File: src/rtl/lcd_pkg.sv
// Shared LCD geometry, pixel type and colour constants for the ball display path.
package lcd_pkg;
  localparam int LCD_H_RES = 320;
  localparam int LCD_V_RES = 240;

  typedef logic [15:0] rgb565_t;

  localparam rgb565_t COLOR_WHITE = 16'hFFFF;
  localparam rgb565_t COLOR_BLUE  = 16'h001F;
endpackage

File: src/rtl/raster_counter.sv
// Column/line counter for a raster scan; steps one pixel per advance, wraps at frame end.
// Position updates on the edge after advance; holds otherwise.
module raster_counter
  import lcd_pkg::*;
#(
  parameter int H_RES = LCD_H_RES,
  parameter int V_RES = LCD_V_RES
) (
  input  logic       clk,
  input  logic       rstN,
  input  logic       advance,
  output logic [8:0] x,
  output logic [7:0] y,
  output logic       atLineEnd,
  output logic       atFrameEnd
);

  logic [8:0] r_x;
  logic [7:0] r_y;

  assign atLineEnd  = (r_x == 9'(H_RES - 1));
  assign atFrameEnd = atLineEnd && (r_y == 8'(V_RES - 1));
  assign x          = r_x;
  assign y          = r_y;

  always_ff @(posedge clk or negedge rstN) begin
    if (!rstN) begin
      r_x <= '0;
      r_y <= '0;
    end else if (advance) begin
      if (atLineEnd) begin
        r_x <= '0;
        r_y <= atFrameEnd ? '0 : r_y + 8'd1;
      end else begin
        r_x <= r_x + 9'd1;
      end
    end
  end

endmodule

File: src/rtl/ball_frame_scanner.sv
// Walks the frame, queries the renderer and streams one RGB565 pixel per coordinate (1-cycle latency).
// Output register holds under backpressure; accept and re-issue overlap for 1 pixel/cycle.
module ball_frame_scanner
  import lcd_pkg::*;
#(
  parameter int      H_RES     = LCD_H_RES,
  parameter int      V_RES     = LCD_V_RES,
  parameter int      FRAME_DIV = 1,
  parameter rgb565_t FG_COLOR  = COLOR_WHITE,
  parameter rgb565_t BG_COLOR  = COLOR_BLUE
) (
  input  logic       clk,
  input  logic       rstN,
  input  logic       enable,
  output logic [8:0] checkX,
  output logic [7:0] checkY,
  input  logic       isSet,
  output rgb565_t    pixelData,
  output logic       pixelValid,
  input  logic       pixelReady,
  output logic       frameStart,
  output logic       lineEnd,
  output logic       physicsClk
);

  localparam int             FCW     = $clog2(FRAME_DIV + 1);
  localparam logic [FCW-1:0] FC_LAST = FCW'(FRAME_DIV - 1);

  logic           w_issue;
  logic [8:0]     w_x;
  logic [7:0]     w_y;
  logic           w_atLineEnd;
  logic           w_atFrameEnd;
  logic           w_frameDone;
  logic           w_divWrap;

  rgb565_t        r_pixelData;
  logic           r_pixelValid;
  logic           r_frameStart;
  logic           r_lineEnd;
  logic           r_physicsClk;
  logic [FCW-1:0] r_frameCnt;

  // A new pixel may enter the output register when it is empty or draining this cycle.
  assign w_issue     = enable && (!r_pixelValid || pixelReady);
  assign w_frameDone = w_issue && w_atFrameEnd;
  assign w_divWrap   = (r_frameCnt == FC_LAST);

  raster_counter #(
    .H_RES(H_RES),
    .V_RES(V_RES)
  ) u_raster (
    .clk       (clk),
    .rstN      (rstN),
    .advance   (w_issue),
    .x         (w_x),
    .y         (w_y),
    .atLineEnd (w_atLineEnd),
    .atFrameEnd(w_atFrameEnd)
  );

  always_ff @(posedge clk or negedge rstN) begin
    if (!rstN) begin
      r_pixelData  <= '0;
      r_pixelValid <= 1'b0;
      r_frameStart <= 1'b0;
      r_lineEnd    <= 1'b0;
    end else if (w_issue) begin
      r_pixelData  <= isSet ? FG_COLOR : BG_COLOR;
      r_pixelValid <= 1'b1;
      r_frameStart <= (w_x == 9'd0) && (w_y == 8'd0);
      r_lineEnd    <= w_atLineEnd;
    end else if (pixelReady) begin
      r_pixelValid <= 1'b0;
    end
  end

  // The pulse lands right after the last pixel issues, so the renderer moves between frames.
  always_ff @(posedge clk or negedge rstN) begin
    if (!rstN) begin
      r_frameCnt   <= '0;
      r_physicsClk <= 1'b0;
    end else begin
      r_physicsClk <= w_frameDone && w_divWrap;
      if (w_frameDone) begin
        r_frameCnt <= w_divWrap ? '0 : r_frameCnt + FCW'(1);
      end
    end
  end

  assign checkX     = w_x;
  assign checkY     = w_y;
  assign pixelData  = r_pixelData;
  assign pixelValid = r_pixelValid;
  assign frameStart = r_frameStart;
  assign lineEnd    = r_lineEnd;
  assign physicsClk = r_physicsClk;

endmodule

File: config.mk
export PLATFORM = asap7
export DESIGN_NAME = ball_frame_scanner
export DESIGN_NICKNAME = d
export VERILOG_FILES = /design/src/rtl/lcd_pkg.sv /design/src/rtl/raster_counter.sv /design/src/rtl/ball_frame_scanner.sv
export SDC_FILE = /design/constraint.sdc
export NUM_CORES = 1
export LEC_CHECK = 0
export ABC_AREA = 1
export BUFFER_PORTS_ARGS = -buffer_cell BUFx2_ASAP7_75t_R
export CAP_MARGIN = 10
export CELL_PAD_IN_SITES_DETAIL_PLACEMENT = 0
export CELL_PAD_IN_SITES_GLOBAL_PLACEMENT = 1
export CORE_AREA = 1 1 8.1 8.3
export CORNER = WC
export CTS_CLUSTER_DIAMETER = 20
export DETAILED_ROUTE_END_ITERATION = 10
export DIE_AREA = 0 0 9.1 9.3
export GPL_TIMING_DRIVEN = 0
export PLACE_DENSITY_LB_ADDON = 0.1
export SETUP_SLACK_MARGIN = 2.0
export SYNTH_ARGS = -nofsm -noshare
export SYNTH_HDL_FRONTEND = slang
export SYNTH_SLANG_ARGS = --single-unit
File: constraint.sdc
# times in ps, capacitances in fF
create_clock -name clk -period 755 [get_ports clk]
set_input_delay 151 -clock clk [delete_from_list [all_inputs] [get_ports clk]]
set_output_delay 151 -clock clk [all_outputs]
set_load 2 [all_outputs]
; Word-level counts from Yosys, hierarchy flattened
; Index checks and enable logic that the tools add are counted.
[op_classes]
n_mux = 6
n_div = 0
addsub = 3
reduce_logical = 11
order_cmp = 0
bitwise = 1
eq_ne = 2
shift = 0
multipliers = 0
[ops]
columns = operator, count
row1 = 16-bit two-way mux, 1
row2 = 9-bit by 1-bit adder with 9-bit output (second input constant), 1
row3 = 9-bit equality test (second input constant), 1
row4 = 9-bit logical NOT, 1
row5 = 9-bit two-way mux, 1
row6 = 8-bit by 1-bit adder with 8-bit output (second input constant), 1
row7 = 8-bit equality test (second input constant), 1
row8 = 8-bit logical NOT, 1
row9 = 8-bit two-way mux, 1
row10 = 1-bit logical AND, 5
row11 = 1-bit two-way mux, 3
row12 = 2-bit AND reduction, 1
row13 = 2-bit nonzero test, 1
row14 = 1-bit adder (second input constant), 1
row15 = 1-bit logical NOT, 1
row16 = 1-bit logical OR, 1
row17 = 1-bit NOT, 1
[totals]
mem_count = 0
romBits = 0
ff_bits = 38
word_cells = 31
latch_bits = 0
ramBits = 0

; Depth between registers and ports, before layout
; Gate-level depths: netlist of the first run.
[logic_depth]
word_depth = 5
mapped_depth = 7

; Cells and area by module
; From an unflattened synthesis of the first run, not the netlist that was laid out.
[unflattened]
hier_cells = 155
area_unflattened_um2 = 22.293
[by_module_without_submodules]
columns = mod, seq_area_each_um2, cells_per_inst, area_per_inst_um2, n_inst
row1 = raster_counter, 6.444, 101, 16.242, 1
row2 = ball_frame_scanner, 2.274, 54, 6.051, 1

; Worst setup path after synthesis of the first run
; No wires, ideal clock.
[synth_path]
path_type = in2reg
start = in pixelReady
end = reg u_raster.r_y[6], in the netlist u_raster.y[6]
arrival_time_ps = 361.5
setup_ps = 38.7
slack_ps = 354.8
stages = 6
required_ps = 716.3
cell_sequence = OAI21x1 > BUFx4f > INVx1 > NAND2x1 > NAND2x1 > OAI21x1
[synth_between]
elab_chain_cells = 3
[synth_rtl]
columns = item, line
row1 = from (decl), ball_frame_scanner.sv:20  ; input logic pixelReady,
row2 = 1-bit logical OR, ball_frame_scanner.sv:45  ; assign w_issue = enable && (!r_pixelValid || pixelReady);
row3 = 1-bit logical AND, ball_frame_scanner.sv:45
row4 = 2-bit AND reduction (no line), n/a
row5 = to (signal assigned), raster_counter.sv:33  ; r_y <= atFrameEnd ? '0 : r_y + 8'd1;
row6 = to (decl), raster_counter.sv:19  ; logic [7:0] r_y;
; No other way between the ends.
; A chain may end at the register's enable or synchronous reset.

; Final worst setup path of the first run
[layout_path]
start = reg r_pixelData[14], in the netlist pixelData[14]
end = out pixelData[14]
[layout_lines]
columns = item, line
row1 = from (decl), ball_frame_scanner.sv:37  ; rgb565_t r_pixelData;
row2 = from (signal assigned), ball_frame_scanner.sv:69  ; r_pixelData <= isSet ? FG_COLOR : BG_COLOR;
row3 = to (decl), ball_frame_scanner.sv:18  ; output rgb565_t pixelData,
; No word-level cell between the ends.

==> results.sh, run 1 <==
export IMPL_holdPathEnd="pixelData[4]$_DFFE_PN0P_"
export IMPL_hpwl_um=323.3
export IMPL_fin_area_um2=27.54
export IMPL_synth_comb_area_leader="simple AND/OR/NAND/NOR gates"
export IMPL_wl_per_cell_um=1.345
export IMPL_yosysTopAreaCell="DFFASRHQNx1"
export IMPL_num_io_pins=42
export IMPL_final_period_utilization=0.6097
export IMPL_holdPathStages=1
export IMPL_relSlewSlack=0.5204
export IMPL_place_congestion=0.5011
export IMPL_cts_buffers_inserted=3
export IMPL_drt_total_wl_um=382
export IMPL_powerDensity_nw_per_um2=3710
export IMPL_critPathMostFrequentCell="BUFx2"
export IMPL_clk_latency_ps=73
export IMPL_end_kind="output port"
export IMPL_seq_area_um2=8.719
export IMPL_dp_cells=280
export IMPL_cp_start_kind="flop"
export IMPL_ir_drop_uv=861.3
export IMPL_fmax_mhz=2173
export IMPL_grt_pass1_wl_um=652
export IMPL_finalClockSkew_ps=9.182
export IMPL_min_path_type="reg2reg"
export IMPL_postCtsSetupBuffers=0
export IMPL_worstRegToRegCells=6
export IMPL_io_buffer_count=41
export IMPL_max_cap_violations=0
export IMPL_path_cells="INVx1 -> BUFx2 -> BUFx2"
export IMPL_grt_pass1_vias=1452
export IMPL_antennaDiodeCount=0
export IMPL_synth_fa_ha_area_frac=0
export IMPL_gr_total_overflow=0
export IMPL_synthesis_area_um2=21.65
export IMPL_power_uw=102.2
export IMPL_worst_path_max_fanout=12
export IMPL_final_max_slew_violation_count=0
export IMPL_synth_area_leaders="DFFASRHQNx1 (40%), NAND2x1 (7.7%), OAI21x1 (7.5%)"
export IMPL_tns_ps=0
export IMPL_cp_required_ps=604
export IMPL_timing_rr_start="u_raster.x[1]$_DFFE_PN0P_"
export IMPL_finalSetupViolCount=0
export IMPL_rows=26
export IMPL_viasPerCell=5.194
export IMPL_post_route_min_period_ps=460.3
export IMPL_grt_usage=0.06087
export IMPL_cp_depth=3
export IMPL_first_iter_violations=10
export IMPL_cts_hold_buf=0
export IMPL_drive_above_1_share=0.3836
export IMPL_drt_pass1_iterations=2
export IMPL_mostFrequentLayoutCell="BUFx2"
export IMPL_cts_max_path_buffers=2
export IMPL_final_cell_mix="BUFx2 (59), INVx1 (28), DFFASRHQNx1 (23), TIEHIx1 (23), NAND2x1 (19)"
export IMPL_design_die_area_um2=84.63
export IMPL_die_height_um=9.300
export IMPL_cts_tree="built"
export IMPL_min_from="pixelData[4]$_DFFE_PN0P_"
export IMPL_crit_slowest_cell="DFFASRHQNx1"
export IMPL_post_cts_resized=0
export IMPL_cts_max_level=1
export IMPL_ctsRootBufferMaster="BUFx2"
export IMPL_ant_nets=0
export IMPL_yosys_warnings=1
export IMPL_leakagePower_nw=292.7
export IMPL_hold_viol=0
export IMPL_postSynthAreaPerCell_um2=0.1312
export IMPL_outcome="completed"
export IMPL_r2r_slack_ps=332
export IMPL_die_x_um=9.100
export IMPL_path_delay_family="buffers and inverters"
export IMPL_rr_endpoint="u_raster.x[7]$_DFFE_PN0P_"
export IMPL_initial_utilization=0.4360
export IMPL_multi_input_area_um2=10.16
export IMPL_synth_compound_gate_area_share=0.1185
export IMPL_area_growth_pct=27.21
export IMPL_synth_top_area_frac=0.4027
export IMPL_synth_seq_cells=23
export IMPL_synthXorXnorAreaFrac=0.05185
export IMPL_syn_inst=165
export IMPL_cpPeakStageDelay_ps=98
export IMPL_cp_num_buf_inv=3
export IMPL_fin_cells=284
export IMPL_via_count=1475
export IMPL_place_area_um2=27.12
export IMPL_worstSetupPathType="reg2out"
export IMPL_yosys_area_share_simple=0.2990
export IMPL_rsz0062_at_grt="no"
export IMPL_cp_arrival_ps=309
export IMPL_grt_max_degree=24
export IMPL_coreArea_um2=49.66
export IMPL_cts_clk_slew_worst_paths_ps=62
export IMPL_layout_nets=238
export IMPL_seq_area_frac_synth=0.4027
export IMPL_post_route_util=0.5546
export IMPL_worstMarginPinSlew_ps=153.5
export IMPL_clock_sinks=23
export IMPL_final_fill_count=286
export IMPL_ys_types=23
export IMPL_drc_errors=0
[synth_stat cells (all sizes together)]
master / instances
AND2: 6
AND3: 2
AND4: 4
AO21: 2
AOI21: 3
BUF: 17
DFFASRHQN: 23
INV: 31
NAND2: 21
NAND3: 6
NOR2: 18
NOR3: 2
OA21: 4
OAI21: 14
OR2: 1
OR3: 2
OR4: 1
TIEHI: 1
XOR2: 7
[cell families (layout without fill, tap and decap cells)]
| logic type | count (synthesis) | in the layout |
|---|---|---|
| AND/OR/NAND/NOR | 63 | 63 |
| flip-flops | 23 | 23 |
| buffers and inverters | 48 | 93 |
| other | 1 | 23 |
| XOR/XNOR | 7 | 7 |
| AO/OA/AOI/OAI | 23 | 23 |
[metrics by stage]
stage	setup WS, ps	hold slack, ps
5_1_grt	277.7	80.87
2_1_floorplan	354.8	78.20
3_5_place_dp	288.1	81.68
4_1_cts	293.4	80.59
3_3_place_gp	292.8	81.66
6_report	294.7	80.15
[how the worst max path moves through the flow]
stage / slack [ps] / from / endpoint
2_1_floorplan: 355 / pixelReady / u_raster.y[6]$_DFFE_PN0P_
3_3_place_gp: 293 / pixelReady / u_raster.y[6]$_DFFE_PN0P_
3_5_place_dp: 288 / pixelReady / u_raster.y[6]$_DFFE_PN0P_
4_1_cts: 293 / pixelData[14]$_DFFE_PN0P_ / pixelData[13]
5_1_grt: 278 / pixelData[14]$_DFFE_PN0P_ / pixelData[14]
6_report: 295 / pixelData[14]$_DFFE_PN0P_ / pixelData[14]
[sequential cells by signal (all words and copies together), names as in the netlist]
| signal | count |
|---|---|
| physicsClk | 1 |
| frameStart | 1 |
| lineEnd | 1 |
| pixelValid | 1 |
| u_raster.y | 8 |
| u_raster.x | 9 |
| pixelData | 2 |
[final cells by class]
| cell class | count | area share |
|---|---|---|
| Timing Repair Buffer | 41 | 0.1085 |
| Clock buffer | 4 | 0.01535 |
| Tap cell | 52 | 0.05506 |
| Inverter | 31 | 0.05082 |
| Sequential cell | 23 | 0.3166 |
| Multi-Input combinational cell | 93 | 0.3690 |
| Tie cell | 23 | 0.03653 |
| Buffer | 17 | 0.04817 |
[report_power, final]
part | internal (mW) | switching (mW) | total [mW]
clock | 0.00756 | 0.00838 | 0.0159
combinational | 0.0210 | 0.0269 | 0.0481
sequential | 0.0307 | 0.00737 | 0.0381
total | 0.0593 | 0.0426 | 0.102
[routing by layer]
metal / share of wire / vias up / wire [um] / GRT usage
M6: 0 / 0 / 0 / 0
M2: 0.36 / 789 / 136 / 0.1234
M4: 0.12 / 16 / 44 / 0.02465
M1: - / 601 / - / -
M7: 0 / - / 0 / 0
M5: 0.039 / 0 / 15 / 0.02553
M3: 0.49 / 69 / 186 / 0.1236
Note: power is estimated with default switching activity, not from simulation.
==> run 2: changes to the inputs <==
- CORE_AREA: 1 1 8.1 8.3 -> 1 1 8.3 8.5
- DIE_AREA: 0 0 9.1 9.3 -> 0 0 9.3 9.5
- clock period: 755 -> 450 ps (I/O delays scaled with it)
==> run 2 against run 1 <==
Wire length grew 8.6%. Count of clock-buffer cells in the layout unchanged. Hold slack lost 59 ps. Global-route usage up 0.11 points. Critical path type is now reg2reg. Sequential share of layout area fell by 0.067 points. Worst setup slack worse by 260 ps. Register-to-register slack worse by 300 ps. Combinational power up 68%. Non-clock buffer count did not move. Sequential power up 68%. Core utilization shrank 3.1 points.
==> results.sh, run 2 (synthesized netlist as in run 1, its figures left out) <==
export IMPL_outcome="completed"
export IMPL_die_x_um=9.300
export IMPL_final_cell_mix="BUFx2 (59), INVx1 (28), DFFASRHQNx1 (23), TIEHIx1 (23), NAND2x1 (19)"
export IMPL_relSlewSlack=0.4989
export IMPL_tns_ps=0
export IMPL_final_fill_count=305
export IMPL_cts_buffers_inserted=3
export IMPL_clkPwrFrac=0.162
export IMPL_powerDensity_nw_per_um2=6254
export IMPL_design_die_area_um2=88.35
export IMPL_dp_cells=282
export IMPL_clk_latency_ps=74
export IMPL_gr_total_overflow=0
export IMPL_critPathMostFrequentCell="NOR2x2"
export IMPL_cts_max_path_buffers=2
export IMPL_worstMarginPinSlew_ps=160.4
export IMPL_first_iter_violations=19
export IMPL_io_buffer_count=41
export IMPL_post_route_min_period_ps=418.1
export IMPL_leakagePower_nw=292.7
export IMPL_via_count=1501
export IMPL_final_period_utilization=0.9292
export IMPL_cts_max_level=1
export IMPL_internal_power_uw=99.48
export IMPL_drive_above_1_share=0.3836
export IMPL_cts_tree="built"
export IMPL_worst_path_max_fanout=8
export IMPL_min_path_type="in2reg"
export IMPL_final_max_slew_violation_count=0
export IMPL_power_uw=172.6
export IMPL_hpwl_um=331.9
export IMPL_cp_required_ps=500
export IMPL_largest_register_ffs=9
export IMPL_num_io_pins=42
export IMPL_layout_nets=238
export IMPL_cts_clk_slew_worst_paths_ps=65
export IMPL_finalClockSkew_ps=6.863
export IMPL_max_cap_violations=0
export IMPL_power_frac_comb=0.467
export IMPL_coreArea_um2=52.75
export IMPL_drc_errors=0
export IMPL_switching_share=0.4220
export IMPL_rows=27
export IMPL_drt_total_wl_um=415
export IMPL_initial_utilization=0.4104
export IMPL_path_cells="NOR2x2 -> NAND2x2 -> NOR2x2 -> NAND2x1 -> NOR2x1 -> XOR2x2"
export IMPL_power_frac_seq=0.371
export IMPL_ir_drop_uv=1306
export IMPL_finalSetupViolCount=0
export IMPL_worstSetupPathType="reg2reg"
export IMPL_cts_hold_buf=0
export IMPL_area_growth_pct=27.48
export IMPL_mostFrequentLayoutCell="BUFx2"
export IMPL_cp_arrival_ps=468
export IMPL_crit_slowest_cell="DFFASRHQNx1"
export IMPL_place_congestion=0.4910
export IMPL_die_height_um=9.500
export IMPL_grt_max_degree=24
export IMPL_cpPeakStageDelay_ps=132
export IMPL_cp_start_kind="flop"
export IMPL_fmax_mhz=2392
export IMPL_postCtsSetupBuffers=0
export IMPL_ctsRootBufferMaster="BUFx2"
export IMPL_ant_nets=0
export IMPL_wl_per_cell_um=1.451
export IMPL_antennaDiodeCount=0
export IMPL_rsz0062_at_grt="no"
export IMPL_r2r_slack_ps=32
export IMPL_end_kind="flop"
export IMPL_hold_viol=0
export IMPL_fin_cells=286
export IMPL_p_switching_uw=72.84
export IMPL_grt_pass1_wl_um=699
export IMPL_post_cts_resized=0
export IMPL_clock_sinks=23
export IMPL_drt_pass1_iterations=2
export IMPL_viasPerCell=5.248
export IMPL_grt_usage=0.06197
export IMPL_grt_pass1_vias=1488
## run 2: critical path, delay by kind of cell (launching register included)
| kind | cells | cell delay [ps] |
|---|---|---|
| simple gates | 5 | 208 |
| xor+xnor | 1 | 51 |
| flops | 1 | 132 |
## run 2: through the flow
stage	setup WS (ps)	util	hold slack, ps	cell area [um2]
final	31.86	0.5232	20.84	27.60
after floorplan	67.36	-	61.75	22.61
after CTS	30.81	0.5232	17.90	27.60
after global placement	44.48	0.5152	82.03	27.18
after detailed placement	37.07	0.5152	81.78	27.18
after global routing	12.91	0.5232	15.84	27.60
## run 2: area by class of cell
type	instances	area [um2]	area share
multi-input cells	93	10.16	0.3682
flip-flops and latches	23	8.719	0.3159
repair buffers	41	2.989	0.1083
well taps	54	1.575	0.05705
inverters	31	1.400	0.05071
plain buffers	17	1.327	0.04807
tie cells	23	1.006	0.03645
clock buffers	4	0.4228	0.01532
## run 2: power by group through the flow
stage / clock network (mW) / logic [mW] / registers, mW
after floorplan: 0 / 0.0612 / 0.0637
after global placement: 0 / 0.0807 / 0.0653
after detailed placement: 0 / 0.0813 / 0.0656
after CTS: 0.0287 / 0.0816 / 0.0643
after global routing: 0.0301 / 0.0851 / 0.0654
final: 0.0279 / 0.0807 / 0.0641
## run 2: final timing paths
kind                                        endpoint                      start  cells past startpoint
max                        u_raster.x[7]$_DFFE_PN0P_  u_raster.x[1]$_DFFE_PN0P_                      6
min                           pixelValid$_DFFE_PN0P_                 pixelReady                      2
max reg2reg                u_raster.x[7]$_DFFE_PN0P_  u_raster.x[1]$_DFFE_PN0P_                      6
min reg2reg                 pixelData[4]$_DFFE_PN0P_   pixelData[4]$_DFFE_PN0P_                      1
max in group asynchronous  u_raster.y[2]$_DFFE_PN0P_                       rstN                      1
min in group asynchronous     pixelValid$_DFFE_PN0P_                       rstN                      1
## run 2: metal layers
layer	global-route usage	wire (um)	part of all wire	vias up
M5	0.01962	13	0.031	0
M6	0	0	0	0
M7	0	0	0	-
M4	0.02297	40	0.096	17
M3	0.1269	201	0.48	74
M2	0.1316	159	0.38	809
M1	-	-	-	601
==> run 3: changes to the inputs <==
- MAX_ROUTING_LAYER: unset -> M5
- clock period: 450 -> 475 ps (I/O delays scaled with it)
==> run 3 against run 2 <==
Global-route usage grew 1.9 points. Sequential share of layout area stayed put. Register-to-register slack better by 26 ps. Core utilization stayed put. Highest routed layer unchanged.
==> results.sh, run 3 (synthesized netlist as in run 1, its figures left out) <==
export IMPL_mostFrequentLayoutCell="BUFx2"
export IMPL_tns_ps=0
export IMPL_rr_endpoint="u_raster.x[7]$_DFFE_PN0P_"
export IMPL_ctsRootBufferMaster="BUFx2"
export IMPL_cp_required_ps=526
export IMPL_area_growth_pct=27.48
export IMPL_min_from="pixelReady"
export IMPL_antennaDiodeCount=0
export IMPL_post_cts_resized=0
export IMPL_power_uw=163.9
export IMPL_grt_usage=0.08058
export IMPL_via_count=1503
export IMPL_min_path_type="in2reg"
export IMPL_place_congestion=0.5205
export IMPL_p_switching_uw=69.35
export IMPL_cp_arrival_ps=468
export IMPL_worstSetupPathType="reg2reg"
export IMPL_cts_hold_buf=0
export IMPL_max_cap_violations=0
export IMPL_rsz0062_at_grt="no"
export IMPL_worst_path_max_fanout=8
export IMPL_cpPeakStageDelay_ps=133
export IMPL_holdPathEnd="pixelValid$_DFFE_PN0P_"
export IMPL_grt_max_degree=24
export IMPL_leakagePower_nw=292.7
export IMPL_gr_total_overflow=0
export IMPL_r2r_slack_ps=58
export IMPL_hpwl_um=331.9
export IMPL_cts_buffers_inserted=3
export IMPL_outcome="completed"
export IMPL_viasPerCell=5.255
export IMPL_hold_viol=0
export IMPL_ir_drop_uv=1243
export IMPL_setup_slack_ps=57.72
export IMPL_postCtsSetupBuffers=0
export IMPL_grt_pass1_vias=1480
export IMPL_final_period_utilization=0.8785
export IMPL_relSlewSlack=0.4927
export IMPL_drt_pass1_iterations=2
export IMPL_finalClockSkew_ps=6.818
export IMPL_final_max_slew_violation_count=0
export IMPL_cp_num_buf_inv=0
export IMPL_fin_area_um2=27.60
export IMPL_worstMarginPinSlew_ps=162.3
export IMPL_path_cells="NOR2x2 -> NAND2x2 -> NOR2x2 -> NAND2x1 -> NOR2x1 -> XOR2x2"
export IMPL_wl_per_cell_um=1.444
export IMPL_post_route_min_period_ps=417.3
export IMPL_holdPathStages=2
export IMPL_ant_nets=0
export IMPL_io_buffer_count=41
export IMPL_critPathMostFrequentCell="NOR2x2"
export IMPL_place_area_um2=27.18
export IMPL_power_frac_comb=0.466
export IMPL_internal_power_uw=94.25
export IMPL_coreArea_um2=52.75
export IMPL_switching_share=0.4231
export IMPL_cts_max_level=1
export IMPL_first_iter_violations=27
export IMPL_cts_tree="built"
export IMPL_clock_sinks=23
export IMPL_path_delay_family="simple AND/OR/NAND/NOR gates"
export IMPL_powerDensity_nw_per_um2=5938
export IMPL_drc_errors=0
export IMPL_fmax_mhz=2396
export IMPL_drive_above_1_share=0.3836
export IMPL_rows=27
export IMPL_finalSetupViolCount=0
export IMPL_timing_rr_start="u_raster.x[1]$_DFFE_PN0P_"
export IMPL_crit_slowest_cell="DFFASRHQNx1"
export IMPL_design_die_area_um2=88.35
export IMPL_grt_pass1_wl_um=700
export IMPL_cts_clk_slew_worst_paths_ps=66
export IMPL_clkPwrFrac=0.163
export IMPL_layout_nets=238
export IMPL_die_x_um=9.300
export IMPL_drt_total_wl_um=413
export IMPL_cts_max_path_buffers=2
export IMPL_num_io_pins=42
export IMPL_final_cell_mix="BUFx2 (59), INVx1 (28), DFFASRHQNx1 (23), TIEHIx1 (23), NAND2x1 (19)"
export IMPL_cp_start_kind="flop"
export IMPL_power_frac_seq=0.371
export IMPL_die_height_um=9.500
export IMPL_clk_latency_ps=74
export IMPL_initial_utilization=0.4104
export IMPL_worstRegToRegCells=6
export IMPL_dpl_worst_slack_ps=57.01
export IMPL_largest_register_ffs=9
export IMPL_end_kind="flop"
==> run 3: cell counts in the layout (fill, tap and decap cells not counted) <==
No cell type changed its count.
==> run 3: routing by layer <==
layer  share of wire  global-route usage  routed length (um)  up-vias
M1                 -                   -                   -      601
M3              0.48              0.1261                 199       73
M6                 0                   -                   0        0
M5             0.036             0.02060                  15        0
M2              0.39              0.1341                 162      812
M4             0.087             0.02021                  36       17
M7                 0                   -                   0        -
==> run 3: worst max path at each step <==
stage                                 to                 startpoint  cells past startpoint
2_1_floorplan  u_raster.x[7]$_DFFE_PN0P_  u_raster.x[1]$_DFFE_PN0P_                      6
3_3_place_gp   u_raster.y[6]$_DFFE_PN0P_                 pixelReady                      7
5_1_grt        u_raster.x[7]$_DFFE_PN0P_  u_raster.x[0]$_DFFE_PN0P_                      6
4_1_cts        u_raster.x[7]$_DFFE_PN0P_  u_raster.x[1]$_DFFE_PN0P_                      6
3_5_place_dp   u_raster.y[6]$_DFFE_PN0P_                 pixelReady                      7
6_report       u_raster.x[7]$_DFFE_PN0P_  u_raster.x[1]$_DFFE_PN0P_                      6
==> run 3: metrics by stage <==
stage	util	hold slack, ps	std cells
2_1_floorplan	-	66.75	187
3_3_place_gp	0.5152	82.03	282
3_5_place_dp	0.5152	81.79	282
4_1_cts	0.5232	22.89	286
5_1_grt	0.5232	20.82	286
6_report	0.5232	24.33	286
==> run 3: area by class of cell <==
class                   instances  area (um2)
fillers                       305       25.15
tie cells                      23       1.006
inverters                      31       1.400
multi-input cells              93       10.16
repair buffers                 41       2.989
clock buffers                   4      0.4228
plain buffers                  17       1.327
flip-flops and latches         23       8.719
well taps                      54       1.575
==> run 3: power by group through the flow <==
| stage | combinational (mW) | clock, mW | sequential, mW |
|---|---|---|---|
| 3_5_place_dp | 0.0770 | 0 | 0.0621 |
| 4_1_cts | 0.0773 | 0.0272 | 0.0609 |
| 5_1_grt | 0.0806 | 0.0285 | 0.0619 |
| 2_1_floorplan | 0.0580 | 0 | 0.0603 |
| 6_report | 0.0764 | 0.0268 | 0.0607 |
| 3_3_place_gp | 0.0765 | 0 | 0.0618 |
